==> src/rtl/player_motion.sv <==
// -----------------------------------------------------------------------------
// player_motion
//   Keyboard-driven sprite position generator for the player character.
//   A horizontal FSM walks the sprite left/right at one pixel per step period,
//   clamped to the playfield. A vertical FSM runs a jump arc: constant-rate
//   deceleration while rising, accelerating fall up to a terminal velocity,
//   and landing back on the ground line. Both axes update independently.
//
// Ports
//   clk          in   1   system clock
//   rst          in   1   synchronous, active-high reset
//   keyCode      in   7   ASCII of the current key from the keyboard decoder
//   released     in   1   1 = key in keyCode released, 0 = held
//   xpos         out  12  sprite x (registered)
//   ypos         out  12  sprite y (registered, down = larger)
//   moving       out  1   horizontal FSM is in H_LEFT or H_RIGHT
//   facing_left  out  1   last horizontal direction, 1 = left
//   airborne     out  1   vertical FSM is in V_RISING or V_FALLING
// -----------------------------------------------------------------------------
module player_motion #(
   parameter int STEP_DIV = 80_000,
   parameter int JUMP_DIV = 200_000,
   parameter int X_MIN    = 0,
   parameter int X_MAX    = 1000,
   parameter int Y_TOP    = 0,
   parameter int Y_GROUND = 700,
   parameter int X_INIT   = 0,
   parameter int JUMP_V0  = 12,
   parameter int V_MAX    = 12
) (
   input  logic        clk,
   input  logic        rst,
   input  logic [6:0]  keyCode,
   input  logic        released,
   output logic [11:0] xpos,
   output logic [11:0] ypos,
   output logic        moving,
   output logic        facing_left,
   output logic        airborne
);

   localparam int SW = (STEP_DIV > 0) ? $clog2(STEP_DIV + 1) : 1;
   localparam int TW = (JUMP_DIV > 0) ? $clog2(JUMP_DIV + 1) : 1;

   localparam logic [SW-1:0] STEP_LAST  = SW'(STEP_DIV);
   localparam logic [SW-1:0] STEP_ONE   = SW'(1);
   localparam logic [TW-1:0] TICK_LAST  = TW'(JUMP_DIV);
   localparam logic [TW-1:0] TICK_ONE   = TW'(1);

   localparam logic [11:0] X_MIN_C    = 12'(X_MIN);
   localparam logic [11:0] X_MAX_C    = 12'(X_MAX);
   localparam logic [11:0] X_INIT_C   = 12'(X_INIT);
   localparam logic [11:0] Y_TOP_C    = 12'(Y_TOP);
   localparam logic [11:0] Y_GROUND_C = 12'(Y_GROUND);
   localparam logic [12:0] Y_TOP_W    = 13'(Y_TOP);
   localparam logic [12:0] Y_GROUND_W = 13'(Y_GROUND);
   localparam logic [5:0]  JUMP_V0_C  = 6'(JUMP_V0);
   localparam logic [5:0]  V_MAX_C    = 6'(V_MAX);
   localparam logic [6:0]  V_MAX_W    = 7'(V_MAX);

   typedef enum logic [1:0] {
      H_IDLE  = 2'd0,
      H_LEFT  = 2'd1,
      H_RIGHT = 2'd2
   } h_state_t;

   typedef enum logic [1:0] {
      V_GROUND  = 2'd0,
      V_RISING  = 2'd1,
      V_FALLING = 2'd2
   } v_state_t;

   // State and datapath registers
   h_state_t      h_state_q,   h_state_d;
   v_state_t      v_state_q,   v_state_d;
   logic [SW-1:0] step_cnt_q,  step_cnt_d;
   logic [TW-1:0] tick_cnt_q,  tick_cnt_d;
   logic [5:0]    vel_q,       vel_d;
   logic [11:0]   xpos_q,      xpos_d;
   logic [11:0]   ypos_q,      ypos_d;
   logic          facing_q,    facing_d;
   logic          moving_q,    moving_d;
   logic          airborne_q,  airborne_d;
   logic          jump_prev_q, jump_prev_d;

   // Combinational helpers
   logic          key_left;
   logic          key_right;
   logic          key_jump;
   logic          left_held;
   logic          right_held;
   logic          jump_held;
   logic          jump_accept;
   logic          step_due;
   logic          tick_due;
   logic [12:0]   top_plus_vel;
   logic [11:0]   rise_y;
   logic [6:0]    vel_inc;
   logic [5:0]    fall_v;
   logic [12:0]   fall_sum;
   logic          land;

   // Decode the ASCII key into movement intents
   always_comb begin
      key_left  = 1'b0;
      key_right = 1'b0;
      key_jump  = 1'b0;
      case (keyCode)
         7'd65, 7'd97:          key_left  = 1'b1;
         7'd68, 7'd100:         key_right = 1'b1;
         7'd87, 7'd119, 7'd32:  key_jump  = 1'b1;
         default: begin
            key_left  = 1'b0;
            key_right = 1'b0;
            key_jump  = 1'b0;
         end
      endcase
   end

   assign left_held  = key_left  & ~released;
   assign right_held = key_right & ~released;
   assign jump_held  = key_jump  & ~released;

   // Horizontal FSM next state; left/right switch directly without idling
   always_comb begin
      h_state_d = h_state_q;
      if (released) begin
         h_state_d = H_IDLE;
      end else begin
         case (h_state_q)
            H_IDLE: begin
               if (left_held)       h_state_d = H_LEFT;
               else if (right_held) h_state_d = H_RIGHT;
               else                 h_state_d = H_IDLE;
            end
            H_LEFT: begin
               if (right_held) h_state_d = H_RIGHT;
               else            h_state_d = H_LEFT;
            end
            H_RIGHT: begin
               if (left_held) h_state_d = H_LEFT;
               else           h_state_d = H_RIGHT;
            end
            default: h_state_d = H_IDLE;
         endcase
      end
   end

   assign step_due = (h_state_q != H_IDLE) && (step_cnt_q == STEP_LAST);

   // Step counter, x position (clamped) and facing/moving flags
   always_comb begin
      step_cnt_d = step_cnt_q + STEP_ONE;
      xpos_d     = xpos_q;
      facing_d   = facing_q;
      moving_d   = (h_state_d != H_IDLE);

      // Idle, a fresh entry or a direction switch restarts the step period
      if ((h_state_d == H_IDLE) || (h_state_d != h_state_q) || step_due) begin
         step_cnt_d = '0;
      end else begin
         step_cnt_d = step_cnt_q + STEP_ONE;
      end

      if (step_due && (h_state_q == H_LEFT) && (xpos_q != X_MIN_C)) begin
         xpos_d = xpos_q - 12'd1;
      end else if (step_due && (h_state_q == H_RIGHT) && (xpos_q != X_MAX_C)) begin
         xpos_d = xpos_q + 12'd1;
      end else begin
         xpos_d = xpos_q;
      end

      if (h_state_d == H_LEFT) begin
         facing_d = 1'b1;
      end else if (h_state_d == H_RIGHT) begin
         facing_d = 1'b0;
      end else begin
         facing_d = facing_q;
      end
   end

   assign jump_prev_d = jump_held;
   assign jump_accept = (v_state_q == V_GROUND) && jump_held && !jump_prev_q;
   assign tick_due    = (v_state_q != V_GROUND) && (tick_cnt_q == TICK_LAST);

   // Rise: 13-bit compare so ypos - vel can never wrap below the top clamp
   assign top_plus_vel = Y_TOP_W + {7'd0, vel_q};
   assign rise_y       = ({1'b0, ypos_q} < top_plus_vel) ? Y_TOP_C
                                                         : (ypos_q - {6'd0, vel_q});

   // Fall: accelerate up to terminal velocity, land when reaching the ground
   assign vel_inc  = {1'b0, vel_q} + 7'd1;
   assign fall_v   = (vel_inc > V_MAX_W) ? V_MAX_C : vel_inc[5:0];
   assign fall_sum = {1'b0, ypos_q} + {7'd0, fall_v};
   assign land     = (fall_sum >= Y_GROUND_W);

   // Vertical FSM: jump accept, tick counter, velocity and y position
   always_comb begin
      v_state_d  = v_state_q;
      vel_d      = vel_q;
      ypos_d     = ypos_q;
      tick_cnt_d = tick_cnt_q;

      case (v_state_q)
         V_GROUND: begin
            tick_cnt_d = '0;
            if (jump_accept) begin
               vel_d     = JUMP_V0_C;
               v_state_d = V_RISING;
            end else begin
               vel_d     = 6'd0;
               v_state_d = V_GROUND;
            end
         end
         V_RISING: begin
            if (tick_due) begin
               tick_cnt_d = '0;
               ypos_d     = rise_y;
               if (vel_q <= 6'd1) begin
                  vel_d     = 6'd0;
                  v_state_d = V_FALLING;
               end else begin
                  vel_d     = vel_q - 6'd1;
               end
            end else begin
               tick_cnt_d = tick_cnt_q + TICK_ONE;
            end
         end
         V_FALLING: begin
            if (tick_due) begin
               tick_cnt_d = '0;
               if (land) begin
                  ypos_d    = Y_GROUND_C;
                  vel_d     = 6'd0;
                  v_state_d = V_GROUND;
               end else begin
                  ypos_d    = fall_sum[11:0];
                  vel_d     = fall_v;
               end
            end else begin
               tick_cnt_d = tick_cnt_q + TICK_ONE;
            end
         end
         default: begin
            v_state_d  = V_GROUND;
            vel_d      = 6'd0;
            ypos_d     = Y_GROUND_C;
            tick_cnt_d = '0;
         end
      endcase

      airborne_d = (v_state_d != V_GROUND);
   end

   // State and output registers with synchronous reset
   always_ff @(posedge clk) begin
      if (rst) begin
         h_state_q   <= H_IDLE;
         v_state_q   <= V_GROUND;
         step_cnt_q  <= '0;
         tick_cnt_q  <= '0;
         vel_q       <= 6'd0;
         xpos_q      <= X_INIT_C;
         ypos_q      <= Y_GROUND_C;
         facing_q    <= 1'b0;
         moving_q    <= 1'b0;
         airborne_q  <= 1'b0;
         jump_prev_q <= 1'b0;
      end else begin
         h_state_q   <= h_state_d;
         v_state_q   <= v_state_d;
         step_cnt_q  <= step_cnt_d;
         tick_cnt_q  <= tick_cnt_d;
         vel_q       <= vel_d;
         xpos_q      <= xpos_d;
         ypos_q      <= ypos_d;
         facing_q    <= facing_d;
         moving_q    <= moving_d;
         airborne_q  <= airborne_d;
         jump_prev_q <= jump_prev_d;
      end
   end

   assign xpos        = xpos_q;
   assign ypos        = ypos_q;
   assign moving      = moving_q;
   assign facing_left = facing_q;
   assign airborne    = airborne_q;

endmodule

==> config.mk <==
export PLATFORM = asap7
export DESIGN_NAME = player_motion
export DESIGN_NICKNAME = d
export VERILOG_FILES = /design/src/rtl/player_motion.sv
export SDC_FILE = /design/constraint.sdc
export NUM_CORES = 1
export LEC_CHECK = 0
export BUFFER_PORTS_ARGS = -buffer_cell BUFx2_ASAP7_75t_R
export CELL_PAD_IN_SITES_DETAIL_PLACEMENT = 2
export CELL_PAD_IN_SITES_GLOBAL_PLACEMENT = 2
export CORE_MARGIN = 1
export CORE_UTILIZATION = 25
export CORNER = WC
export DETAILED_ROUTE_END_ITERATION = 8
export PLACE_DENSITY = 0.64
export SLEW_MARGIN = 10
export SYNTH_ARGS = -nofsm -noshare
export SYNTH_HDL_FRONTEND = slang
export SYNTH_SLANG_ARGS = --single-unit
==> constraint.sdc <==
# times in ps, capacitances in fF
create_clock -name clk -period 710 [get_ports clk]
set_input_delay 71 -clock clk [delete_from_list [all_inputs] [get_ports clk]]
set_output_delay 71 -clock clk [all_outputs]
set_load 10 [all_outputs]
# --- Word level (Yosys, flattened, before mapping) ---
# Cells that the tools add are included.
classes:
  reduce_logical: 29
  magnitude_cmp: 4
  add_sub_neg: 8
  n_mux: 31
  n_eq_ne: 19
  bitwise_logic: 6
op_table:
  columns: ["operator", "count"]
  rows:
  - ["$mux 12", 6]
  - ["$eq 7x7->1 const B", 6]
  - ["$pmux 12 s3", 1]
  - ["$mux 6", 5]
  - ["$add 18x1->18 const B", 1]
  - ["$eq 18x18->1 const B", 1]
  - ["$mux 2", 9]
  - ["$pmux 6 s3", 1]
  - ["$add 17x1->17 const B", 1]
  - ["$eq 17x17->1 const B", 1]
  - ["$add 12x6->13", 1]
  - ["$ge 13x10->1 const B", 1]
  - ["$add 12x1->12 const B", 1]
  - ["$lt 12x6->1", 1]
  - ["$ne 12x10->1 const B", 1]
  - ["$pmux 2 s3", 2]
  - ["$reduce_bool 12->1", 1]
  - ["$reduce_bool 2->1", 6]
  - ["$sub 12x1->12 const B", 1]
  - ["$sub 12x6->12", 1]
  - ["$logic_and 1x1->1", 8]
  - ["$reduce_or 2->1", 4]
  - ["$add 6x1->7 const B", 1]
  - ["$eq 7x6->1 const B", 1]
  - ["other kinds (17)", 35]
totals:
  output_inout_bits: 27
  ff_bits: 73
  wordCells: 108

# --- Longest topological paths before layout ---
# Gate-level depths: netlist of run 1.
depth:
  depth_word: 12
  ltp_mapped: 18
  depth_no_buf: 17

# --- Worst setup path before layout of run 1 ---
# No wires, ideal clock.
synth_path:
  path_type: "register -> register"
  start: "register vel_q[4]"
  end: "register ypos_q[6], in the netlist ypos[6]"
  stages_incl_launch_ff: 15
  arrival_time_ps: 773.0
  setup_ps: 7.9
  slack_ps: -70.9
  n_path_buf: 1
  cell_sequence: "DFFHQNx1 AND2x2 OA21x2 AND2x2 FAx1 AND3x1 OAI21x1 AO221x2 AO221x1 OR5x1 AO32x1 AND3x1 AO221x1 OA211x2 BUFx6f"
synth_via:
  elab_chain_len: 8
synth_rtl:
  columns: ["element", "line", "rtl"]
  rows:
  - ["from (decl)", "78", "logic [5:0] vel_q, vel_d;"]
  - ["from (signal assigned)", "274", "vel_q <= vel_d;"]
  - ["$add 6x1->7", "192", "assign vel_inc = {1'b0, vel_q} + 7'd1;"]
  - ["$gt 7x4->1", "193", "assign fall_v = (vel_inc > V_MAX_W) ? V_MAX_C : vel_inc[5:0];"]
  - ["$mux 6", "193", null]
  - ["$add 12x6->13", "194", "assign fall_sum = {1'b0, ypos_q} + {7'd0, fall_v};"]
  - ["$ge 13x10->1", "195", "assign land = (fall_sum >= Y_GROUND_W);"]
  - ["$mux 12", "232", "if (land) begin"]
  - ["$mux 12", "230", "if (tick_due) begin"]
  - ["$pmux 12 s3 (*)", "204", "case (v_state_q)"]
  - ["to (signal assigned)", "276", "ypos_q <= ypos_d;"]
  - ["to (decl)", "80", "logic [11:0] ypos_q, ypos_d;"]
# Every way passes the cells marked *; elsewhere a longest branch is shown, timed or not. The select of a mux whose other input is x is not followed.
# A chain may end at the register's enable or synchronous reset.

# --- Worst setup path in the final report of run 1 ---
layout_path:
  start: "register vel_q[5]"
  end: "register ypos_q[0], in the netlist ypos[0]"
# The elaborated chain is that of the path after synthesis.

==> flow_results.org, run 1 <==
** Outcome
- Result of the run :: finished, violations left
- The checks that failed: setup timing.

** STA
- The final-report max-slew violation count came to 0.
- The hold violation count in the final report is 0.
- Timing-limited maximum frequency :: 1408 MHz
- Measured against its own limit, the worst slew margin works out to 43.60%.
- Across all hold checks on the routed design, the worst slack comes to 28.59 ps.
- Setup violations remaining at the end of the flow were counted as 1.
- Setup slack on the critical path of the routed design comes to -0.07316 ps.
- Actual slew at the worst max-slew pin :: 180.5 ps
- Shortest clock period the worst path allows after layout :: 710.1 ps
- After layout, the worst path uses 100.0% of the clock period.
- For the final database, setup skew stands at 7.932 ps.
- Setup repair after global routing missed its margin :: yes

** Die
- Core region area :: 258.1 µm²
- Die area :: 333.6 µm²
- Width of the die :: 18.26 µm
- Boundary pin count :: 37
- The initial utilization of the core area, before any placement, comes to 25.63%.
- The floorplan has 59 rows.
- The die is 18.26 µm tall.

** Logic synthesis
- Post-synth top cells :: DFFHQNx1, INVx1, AND3x1
- Fraction of synthesized cell area taken by the top area cell type :: 32.19%
- After synthesis the netlist holds a flip-flop and latch count of 73.
- Synthesized netlist cell count :: 545
- Proportion of synthesized chip area in sequential cells :: 32.19%
- A synthesized cell averages 0.1213 µm².
- Syn Std Cell Area :: 66.14 µm²
- The largest total area in the synthesized netlist belongs to DFFHQNx1.
- Counting every net in the synthesized netlist gives 561.
- Yosys attributes the largest share of cell area to DFFHQNx1, AND3x1, AND2x2.
- Among all flip-flop cells after synthesis, the most frequent one is DFFHQNx1.
- For this run, the number of Yosys warnings is 1.
- Share of async-settable or async-resettable flops after synthesis :: 0%
- Cell with the most instances after synthesis :: DFFHQNx1
- Number of unique standard cell types used by synthesis :: 38

** Critical path
- Critical Setup Path Class :: flop to flop
- Worst-path maximum fanout :: 3
- First element of the critical path :: vel_q[5]
- The worst register-to-register path has a depth of 15.
- The critical path ends at ypos[0].
- Data required time at the worst endpoint :: 786 ps
- The worst setup path is captured at a flop.
- By instance count, the cell type seen most on the critical path is BUFx2.
- The slowest stage of the critical path belongs to the cell DFFHQNx1.
- Across all register-to-register paths, the minimum setup slack is -0.07 ps.
- WP data arrival :: 786 ps
- In this design, the stage delay of the slowest critical-path cell is 85 ps.
- Crit Reg-Reg Startpoint :: vel_q[5]
- The endpoint identified for the worst register-to-register timing path is ypos[0].
- CP Cell Sequence :: AND2x2, OA21x2, AND3x1, FAx1, BUFx2, NOR2x1, AOI221x1, BUFx2, OR3x1, NAND2x1, AO32x1, BUFx2, AND5x1, OA22x2, OA21x2
- The worst setup path is launched from a flop.

** Power
- For this design the static power due to leakage is 1149 nW.
- Maximum resistive drop on vdd :: 0.6945 mV
- In this run the power density over the cells is 2288 nW/µm².

** CTS
- The root buffer cell chosen for the clock tree is BUFx4.
- Number of hold buffers added after CTS :: 0
- CTS clk-pin slew, worst paths :: 36 ps
- Clock H-tree levels :: 3
- Counting the buffers created by CTS gives 9.
- Maximum buffer depth of the clock tree :: 2
- Clock tree sinks :: 73
- The clock reaches the later pin of the worst-skew pair after 97 ps.
- CTS tree :: built

** Finish
- Number of antenna diodes :: 0
- The sequential cells in the finished layout cover a total of 21.29 µm².
- P&R area growth vs syn :: 16.58%
- Final-layout fill cell count :: 1434
- Non-Filler Instances :: 746
- In the final design database the tool counted 639 nets.
- Summing all multi-input logic gate instances after layout gives 40.47 µm².
- Cells with a size suffix above 1 make up 37.42% of the layout.

** Routing
- Final wirelength :: 1609 µm
- M2 WL :: 669 µm
- Vias after detailed routing :: 4988
- The first detailed-routing pass ran for 2 iterations.
- Routed wire per std cell :: 2.157 µm
- Using the TritonRoute via totals, the vias-per-cell ratio works out to 6.686.
- Post-route DRC violation count :: 0
- The routed design uses 57 µm of M4 wire.
- M3 wire len :: 850 µm
- Number of nets with antenna violations after detailed routing :: 0
- For this block, the initial DRC count from the detailed router was 60.

** Hold path
- The min-delay analysis places its worst path in the category input port to flop.

** Global routing
- In the global route stage, overall resource usage came out at 5.867%.
- Entering global routing, the biggest net connects 19 pins.
- Grt total ovfl :: 0
- The first global-routing pass estimated 2582 µm of wire.
- The number of global-route vias before repair came to 5164.

** Run
- Across the run, the number of max-cap violations was 0.

** Placed design
- In this run the tool buffered the top-level ports with 36 buffer cells.
- Weighted congestion at the end of routability-driven global placement :: 0.5458
- In this run, placement finished with an instance count of 716.
- The HPWL after detailed placement is 1235 µm.
## layer usage
metal | GRT usage (%) | vias to the layer above | part of all wire (%)
M1 | - | 2015 | -
M2 | 12.54 | 2806 | 42
M3 | 12.96 | 135 | 53
M4 | 1.590 | 32 | 3.5
M5 | 1.119 | 0 | 2.0
M6 | 0 | 0 | 0
M7 | 0 | - | 0
## area by class of cell
type | count | share of cell area (%)
Sequential cell | 73 | 27.61
Timing Repair Buffer | 91 | 9.077
Clock inverter | 4 | 0.4917
Multi-Input combinational cell | 383 | 52.50
Inverter | 65 | 3.744
Tap cell | 118 | 4.463
Clock buffer | 12 | 2.118
## sequential cells by signal, indices dropped and copies added, names as in the netlist
name / count
tick_cnt_q: 18
step_cnt_q: 17
xpos: 12
ypos: 12
vel_q: 6
h_state_q: 2
v_state_q: 2
airborne: 1
facing_left: 1
jump_prev_q: 1
moving: 1
## cell families (layout without fill, tap and decap cells)
| logic type | count (synthesis) | after routing | share of synthesized area [%] |
|---|---|---|---|
| AO/OA/AOI/OAI | 99 | 99 | 16.98 |
| AND/OR/NAND/NOR | 246 | 246 | 34.08 |
| flip-flops | 73 | 73 | 32.19 |
| adder cells (fa/ha/maj) | 11 | 11 | 2.844 |
| buffers and inverters | 89 | 172 | 7.363 |
| XOR/XNOR | 27 | 27 | 6.548 |
## through the flow
step / setup WS [ps] / setup TNS (ps) / power (mW) / util (%) / cell area [µm²]
2_1_floorplan: -66.19 / -653.4 / 0.1037 / - / 66.30
3_3_place_gp: -0.9072 / -0.9072 / 0.1052 / 28.42 / 73.35
3_5_place_dp: -11.55 / -55.45 / 0.1053 / 28.42 / 73.35
4_1_cts: -0.1610 / -0.1610 / 0.1781 / 29.49 / 76.11
5_1_grt: -22.49 / -194.2 / 0.1812 / 29.88 / 77.10
6_report: -0.07316 / -0.07316 / 0.1764 / 29.88 / 77.10
## worst max-delay path, delay by kind of cell (launching register included)
| family | cells | cell delay [ps] |
|---|---|---|
| adder cells (fa/ha/maj) | 1 | 32 |
| AND/OR/NAND/NOR | 6 | 256 |
| AO/OA/AOI/OAI | 5 | 191 |
| buffers and inverters | 3 | 126 |
| flip-flops | 1 | 85 |
## placed cells by master, fill, tap and decap left out, drive strengths merged, types with 12 or more instances in the layout
| cell type | synthesis | routed |
|---|---|---|
| AND2 | 41 | 41 |
| AND3 | 47 | 47 |
| AND4 | 17 | 17 |
| AO21 | 26 | 26 |
| AOI21 | 15 | 15 |
| BUF | 24 | 103 |
| DFFHQN | 73 | 73 |
| INV | 65 | 69 |
| NAND2 | 41 | 41 |
| NOR2 | 26 | 26 |
| OA21 | 18 | 18 |
| OR2 | 15 | 15 |
| OR3 | 34 | 34 |
| OR4 | 12 | 12 |
| XNOR2 | 22 | 22 |
## worst min-delay path by stage
| stage | cells after the start | slack [ps] | startpoint | endpoint |
|---|---|---|---|---|
| CTS | 3 | 26 | released | jump_prev_q |
| floorplan | 1 | 86 | tick_cnt_q[16] | tick_cnt_q[16] |
| detailed placement | 1 | 92 | tick_cnt_q[16] | tick_cnt_q[16] |
| global route | 3 | 25 | released | jump_prev_q |
| global placement | 1 | 88 | tick_cnt_q[16] | tick_cnt_q[16] |
| finish | 3 | 29 | released | jump_prev_q |
## repair_timing
item	4_1_cts	5_1_grt
gates cloned	0	0
gates resized for setup	4	10
pin swaps	6	8
setup buffers	7	7
setup endpoints to repair	9	11
## power breakdown
part	switching [mW]	internal, mW
Sequential	0.0000712	0.0953
Combinational	0.00297	0.00190
Clock	0.0378	0.0372
Total	0.0409	0.134
Note: power is estimated with default switching activity, not from simulation.
==> inputs of run 2 (changes only) <==
Settings changed: REMOVE_ABC_BUFFERS from default to 1.
==> flow_results.org, run 2 (same netlist as run 1, synthesis figures left out) <==
** CTS
- CTS clk-pin slew, worst paths :: 35 ps
- Clock latency on the worst-skew pair, taken at its later pin, is 93 ps.
- Clock H-tree levels :: 3
- TritonCTS built the clock tree.
- Clock Root Buffer :: BUFx4
- Clock tree synthesis found a total of 73 sinks.
- No sink is reached through more buffers than the 2 on the longest clock path.
- Number of hold buffers added after CTS :: 0
- TritonCTS created 9 clock buffers.

** Global routing
- For this run the aggregate overflow at the end of global routing stands at 0.
- Number of global-route vias before repair :: 5124
- First-pass GRT wire length :: 2571 µm
- Pin count of the biggest net entering global routing :: 18
- Total Routing Usage GR :: 5.818%

** Finish
- Non-Filler Instances :: 747
- Register with the highest flop count :: tick_cnt_q
- Most common library cell in the layout ignoring fill and taps :: BUFx2
- The post-route netlist has 37.36% of its cells at a drive strength greater than 1.
- The largest registers in the layout are tick_cnt_q: 18 flops, step_cnt_q: 17 flops.
- Final #Nets :: 640
- In the layout the commonest cells are BUFx2, DFFHQNx1, INVx1, AND3x1, NAND2x1.
- The register with the most flip-flops in the layout has 18 of them.
- Finished Core Util :: 29.68%
- 0 antenna diodes ended up in the layout.
- The area growth from synthesis to layout is 15.81%.

** Routing
- Highest metal layer with signal wires :: M5
- The detailed router put a total of 685 µm of wire on M2.
- Vias after detailed routing :: 5008
- Routed wire per std cell :: 2.111 µm
- M3 wire len :: 812 µm
- The detailed router finished its first iteration with 86 violations.
- Summed over all layers, the routed wires come to 1577 µm.
- Post-route DRC violation count :: 0
- Summed over all nets, wire length on M4 after detailed routing comes to 54 µm.
- Number of nets with antenna violations after detailed routing :: 0
- Before antenna repair, the detailed router went through 4 iterations.
- Via-per-instance ratio :: 6.704

** Placed design
- Counting tap cells, the placed design contains a total of 727 instances.
- The wire-length estimate of the detail-placed layout is 1234 µm.
- The count of buffers added on input and output ports is 36.
- At the placement stage, the worst setup path has a slack of -11.33 ps.
- Weighted congestion at the end of routability-driven global placement :: 0.5582

** Critical path
- Among cell families on the critical path, the largest total delay comes from compound AO/OA/AOI/OAI gates.
- The worst register-to-register path has a depth of 13.
- CP Depth :: 13
- Worst reg2reg path endpoint :: vel_q[2]
- The worst setup path is launched from a flop.
- In this run the worst path has a maximum fanout of 7.
- Flop-to-flop setup slack :: 5 ps
- Type of destination of the critical path :: flop
- The number of buffers and inverters on the critical path is 0.
- WP data arrival :: 793 ps
- Longest individual stage delay on the worst path :: 84 ps
- Tracing the worst setup path back leads to its startpoint at vel_q[4].
- Slowest stage cell, crit path :: DFFHQNx1
- At the worst endpoint, the required time is 798 ps.
- Crit Reg-Reg Startpoint :: vel_q[4]
- In this run the worst setup path terminates at vel_q[2].
- The critical path goes through AND2x2, OA21x2, AND2x2, FAx1, AND3x1, OAI21x1, AO221x2, AO221x1, OR5x1, AO32x1, AND3x4, AO221x1, OA211x2.
- The critical path is of the flop to flop type.

** Die
- Once the floorplan was initialized, standard cells occupied 25.63% of the core.
- The die is 18.26 µm tall.
- Boundary pin count :: 37
- # rows :: 59
- Width of the die :: 18.26 µm
- Die area :: 333.6 µm²
- Core region area :: 258.1 µm²

** Run
- Max-cap violations in this run came to 0.

** STA
- Slew Limit Headroom :: 42.03%
- After layout, the minimum clock period comes to 704.6 ps.
- Timing-limited maximum frequency :: 1419 MHz
- Final setup violation count :: 0
- Actual slew at the worst max-slew pin :: 185.5 ps
- Of the available clock period, the critical path in the final layout requires 99.23%.
- Setup WS post-layout :: 5.447 ps
- The final-report max-slew violation count came to 0.
- The hold violation count in the final report is 0.
- On the final layout, the worst clock skew is 7.548 ps.
- Setup repair after global routing missed its margin :: yes

** Power
- Power consumption :: 168.0 µW
- Net switching power of the design :: 36.88 µW
- Int Power :: 130.0 µW
- The analysis attributes to cell leakage a power of 1132 nW.
- Net switching is 21.94% of the power.
- Combinational logic burns 3.5% of the power.
- Clock Power Share :: 39.6%
- Power share of the sequential group :: 56.9%
- Power density over the cells :: 2194 nW/µm²
- Across the VDD grid, the largest voltage drop is 0.7917 mV.

** Outcome
- Result of the run :: complete, no violations

** Hold path
- Worst Hold Class :: input port to flop
## run 2: cell count changes in the layout (fill, tap and decap cells not counted), moves of 2 or more
cell / before / now
BUFx3: 2 / 5
INVx5: 3 / 0
NAND2x1: 39 / 41
NAND2x2: 2 / 0
## run 2: area by class of cell
cell class | instances | area [µm²]
clock inverters | 1 | 0.07290
inverters | 65 | 2.901
multi-input cells | 383 | 40.30
fillers | 1438 | 181.5
flip-flops and latches | 73 | 21.29
repair buffers | 92 | 6.926
well taps | 118 | 3.441
clock buffers | 15 | 1.662
## run 2: timing repair
action,in CTS,in global routing
pin swaps,0,12
setup buffers,0,4
endpoints found under the setup margin,4,12
gates resized for setup,2,14
cloned,0,0
## run 2: how the worst min path moves through the flow
stage	start	to	slack [ps]	depth (start not counted)
6_report	released	jump_prev_q	32	3
5_1_grt	released	jump_prev_q	29	3
4_1_cts	released	jump_prev_q	30	3
3_5_place_dp	tick_cnt_q[16]	tick_cnt_q[16]	90	1
3_3_place_gp	tick_cnt_q[16]	tick_cnt_q[16]	89	1
2_1_floorplan	rst	moving	62	1
## run 2: routing by layer
metal / track usage [%] / up-vias
M1: - / 2016
M2: 13.05 / 2851
M3: 12.44 / 117
M4: 1.233 / 24
M5: 1.321 / 0
M6: 0 / 0
M7: 0 / -
## run 2: power by group through the flow
stage | sequential, mW | combinational [mW] | clock (mW)
after floorplan | 0.0997 | 0.00327 | 0
after global placement | 0.0996 | 0.00572 | 0
after detailed placement | 0.0996 | 0.00580 | 0
after CTS | 0.0957 | 0.00584 | 0.0678
after global routing | 0.0956 | 0.00618 | 0.0711
final | 0.0957 | 0.00584 | 0.0665
## run 2: per-stage QoR
stage,instance area (µm²),hold WS [ps],TNS (ps)
final,76.59,31.99,0
after floorplan,64.14,62.32,-829.8
after global placement,74.08,88.57,0
after detailed placement,74.08,90.13,-28.76
after global routing,76.59,28.71,-138.1
after CTS,75.89,29.82,0
## run 2: worst reg2reg max path, stage delays in order, from the launching register on
cell,delay (ps)
DFFHQNx1,84
AND2x2,39
OA21x2,30
AND2x2,37
FAx1,39
AND3x1,52
OAI21x1,25
AO221x2,63
AO221x1,47
OR5x1,77
AO32x1,53
AND3x4,51
AO221x1,52
OA211x2,55
==> inputs of run 3 (changes only) <==
Settings changed: CAP_MARGIN from default to 20.
Clock period 710 ps to 591 ps, I/O delays scaled along.
==> flow_results.org, run 3 (same netlist as run 1, synthesis figures left out) <==
** Outcome
- The flow ran to the end, but the final reports show violations.
- The final reports fail on setup timing.

** Critical path
- Register-to-Register Path Depth :: 13
- Crit Reg-Reg Startpoint :: vel_q[4]
- Together, buffers and inverters on the worst path number 3.
- Slowest stage cell, crit path :: DFFHQNx1
- Data required time at the worst endpoint :: 664 ps
- Destination of the critical timing path :: ypos[5]
- The worst register-to-register path has a setup slack of -122 ps.
- Worst reg2reg path endpoint :: ypos[5]
- Critical Setup Path Class :: flop to flop
- In this design, the stage delay of the slowest critical-path cell is 88 ps.
- Most repeated library cell on the critical path :: BUFx2
- Type of destination of the critical path :: flop
- Crit path launch type :: flop
- WP data arrival :: 787 ps
- The most critical setup path has its startpoint at vel_q[4].
- Among cell families on the critical path, the largest total delay comes from simple AND/OR/NAND/NOR gates.
- CP Depth :: 13
- CP Cell Sequence :: BUFx2, BUFx2, AND3x2, AND3x1, NOR2x1, AOI221x1, XNOR2x2, OR5x1, AO32x1, AND3x4, BUFx6f, OAI21x1, AO221x1
- Worst-path maximum fanout :: 7

** Hold path
- The worst hold path belongs to the class input port to flop.

** Routing
- Summed over all nets, wire length on M4 after detailed routing comes to 52 µm.
- Post-route DRC violation count :: 0
- M2 WL :: 743 µm
- Before antenna repair, the detailed router went through 4 iterations.
- After detailed routing, the total wire length is 1719 µm.
- M3 wire len :: 893 µm
- Starting DRT DRC Count :: 96
- The final route contains 5363 vias.
- Dividing the detail-routed via count by the number of cells gives 6.446.
- After detailed routing, the average wire length per cell comes to 2.066 µm.
- Number of nets with antenna violations after detailed routing :: 0

** Global routing
- Global routing finished with a remaining overflow of 0.
- The number of global-route vias before repair is 5482.
- The first global-routing pass estimated 2732 µm of wire.
- Entering global routing, the biggest net connects 19 pins.
- Global routing consumed, over all layers together, 6.230% of the routing resources.

** STA
- The final-report max-slew violation count was 0.
- Setup Skew :: 7.259 ps
- Setup repair after global routing missed its margin :: yes
- Final hold violation count :: 0
- The routed design could run at a clock period as short as 713.3 ps.
- Total negative slack :: -1984 ps
- For this run, the top clock speed supported by timing is 1402 MHz.
- Final setup violation count :: 23
- Actual slew at the worst max-slew pin :: 215.6 ps
- The worst pin sits at a relative slew slack of 32.63%.
- After layout, the worst path uses 120.7% of the clock period.
- Worst hold slack :: 17.69 ps
- Across all setup checks in the final design, the least slack found is -122.3 ps.

** CTS
- CTS tree :: built
- Clock tree synthesis inserted a total of 9 buffers.
- Number of hold buffers added after CTS :: 0
- Maximum buffer depth of the clock tree :: 2
- Clock tree sinks :: 73
- At the later pin of the worst-skew pair, clock insertion delay measures 95 ps.
- Clock Root Buffer :: BUFx4
- Clock H-tree levels :: 3
- After clock tree synthesis, the clock-pin slew on the worst setup and hold paths is 40 ps.

** Power
- Combinational power share :: 3.7%
- Sequential cells burn 56.2% of the power.
- Summed over all cells, the static leakage comes to 1308 nW.
- Power density over the cells :: 2449 nW/µm²
- Summed over all nets, the switching power comes to 47.64 µW.
- The internal portion of the total power is 155.4 µW.
- Maximum resistive drop on vdd :: 0.7103 mV
- Net switching is 23.32% of the power.
- Clock Power Share :: 40.1%

** Finish
- Flip-flop count of the largest register, all copies and words added :: 18
- Final #Nets :: 725
- Share of post-route cells with drive strength above 1 :: 45.24%
- More flip-flops sit in one register than any other, and that register is tick_cnt_q.
- P&R area growth vs syn :: 26.17%
- The largest registers in the layout are tick_cnt_q: 18 flops, step_cnt_q: 17 flops.
- Summing all multi-input logic gate instances after layout gives 40.55 µm².
- The repair_antennas step left the layout with diodes totalling 0.
- Commonest non-fill, non-tap cells in the layout :: BUFx2, DFFHQNx1, INVx1, AND3x1, NAND2x1
- Sequential cell area :: 21.29 µm²
- After filler insertion, the fill cell instance count of the layout stands at 1544.
- Leaving out fill and tap cells, the most frequent cell in the layout is BUFx2.

** Placed design
- OpenSTA, run right after detailed placement, puts the worst setup slack at -129.0 ps.
- Once detailed placement completed, the half-perimeter wirelength came to 1335 µm.
- Weighted congestion at the end of routability-driven global placement :: 0.5646
- The count of buffers added on input and output ports is 36.

** Die
- Width of the die :: 18.26 µm
- Chip height :: 18.26 µm
- In this run the count of I/O pins placed on the die edge is 37.
- Die area :: 333.6 µm²
- # rows :: 59
- The floorplan step defined a core boundary enclosing 258.1 µm².
- Once the floorplan was initialized, standard cells occupied 25.63% of the core.

** Run
- Max-cap violations :: 0
[run 3: cell types whose count changed in the layout (fill, tap and decap cells not counted), sizes merged]
cell / delta
BUF: +83
INV: +2
[run 3: final cells by class]
type | count | area share [%]
multi-input cells | 383 | 48.59
clock inverters | 3 | 0.2970
well taps | 118 | 4.124
flip-flops and latches | 73 | 25.51
repair buffers | 177 | 16.18
clock buffers | 13 | 1.817
inverters | 65 | 3.477
[run 3: timing repair]
item                                    in CTS  in global routing
pin swaps                                   35                 25
resized for setup                           21                 11
cloned                                       0                  0
setup buffers                                8                 20
endpoints found under the setup margin      23                 25
[run 3: worst min-delay path by stage]
stage                   start        endpoint  cells after the start
6_report             released     jump_prev_q                      3
5_1_grt              released     jump_prev_q                      3
4_1_cts              released     jump_prev_q                      3
3_5_place_dp   tick_cnt_q[16]  tick_cnt_q[16]                      1
3_3_place_gp   tick_cnt_q[16]  tick_cnt_q[16]                      1
2_1_floorplan             rst          moving                      1
[run 3: routing by layer]
| layer | global-route usage, % | vias to the layer above | part of all wire (%) |
|---|---|---|---|
| M7 | 0 | - | 0 |
| M3 | 13.45 | 122 | 52 |
| M1 | - | 2186 | - |
| M2 | 13.83 | 3027 | 43 |
| M5 | 1.571 | 0 | 1.7 |
| M4 | 1.164 | 28 | 3.0 |
| M6 | 0 | 0 | 0 |
[run 3: worst min-delay path: stages]
cell and delay (ps):
BUFx2 26, AOI21x1 20, AND2x2 31
[run 3: power groups by stage]
stage	clock (mW)	combinational [mW]	sequential [mW]
after floorplan	0	0.00378	0.120
after global placement	0	0.00712	0.120
after detailed placement	0	0.00725	0.120
after CTS	0.0836	0.00739	0.115
after global routing	0.0878	0.00798	0.115
final	0.0819	0.00758	0.115
[run 3: per-stage QoR]
step	area (µm²)	instances	utilization, %	total power, mW
2_1_floorplan	64.14	521	-	0.1235
3_3_place_gp	78.95	792	30.59	0.1268
3_5_place_dp	78.95	792	30.59	0.1269
4_1_cts	81.84	815	31.71	0.2058
5_1_grt	83.44	832	32.33	0.2104
6_report	83.44	832	32.33	0.2043
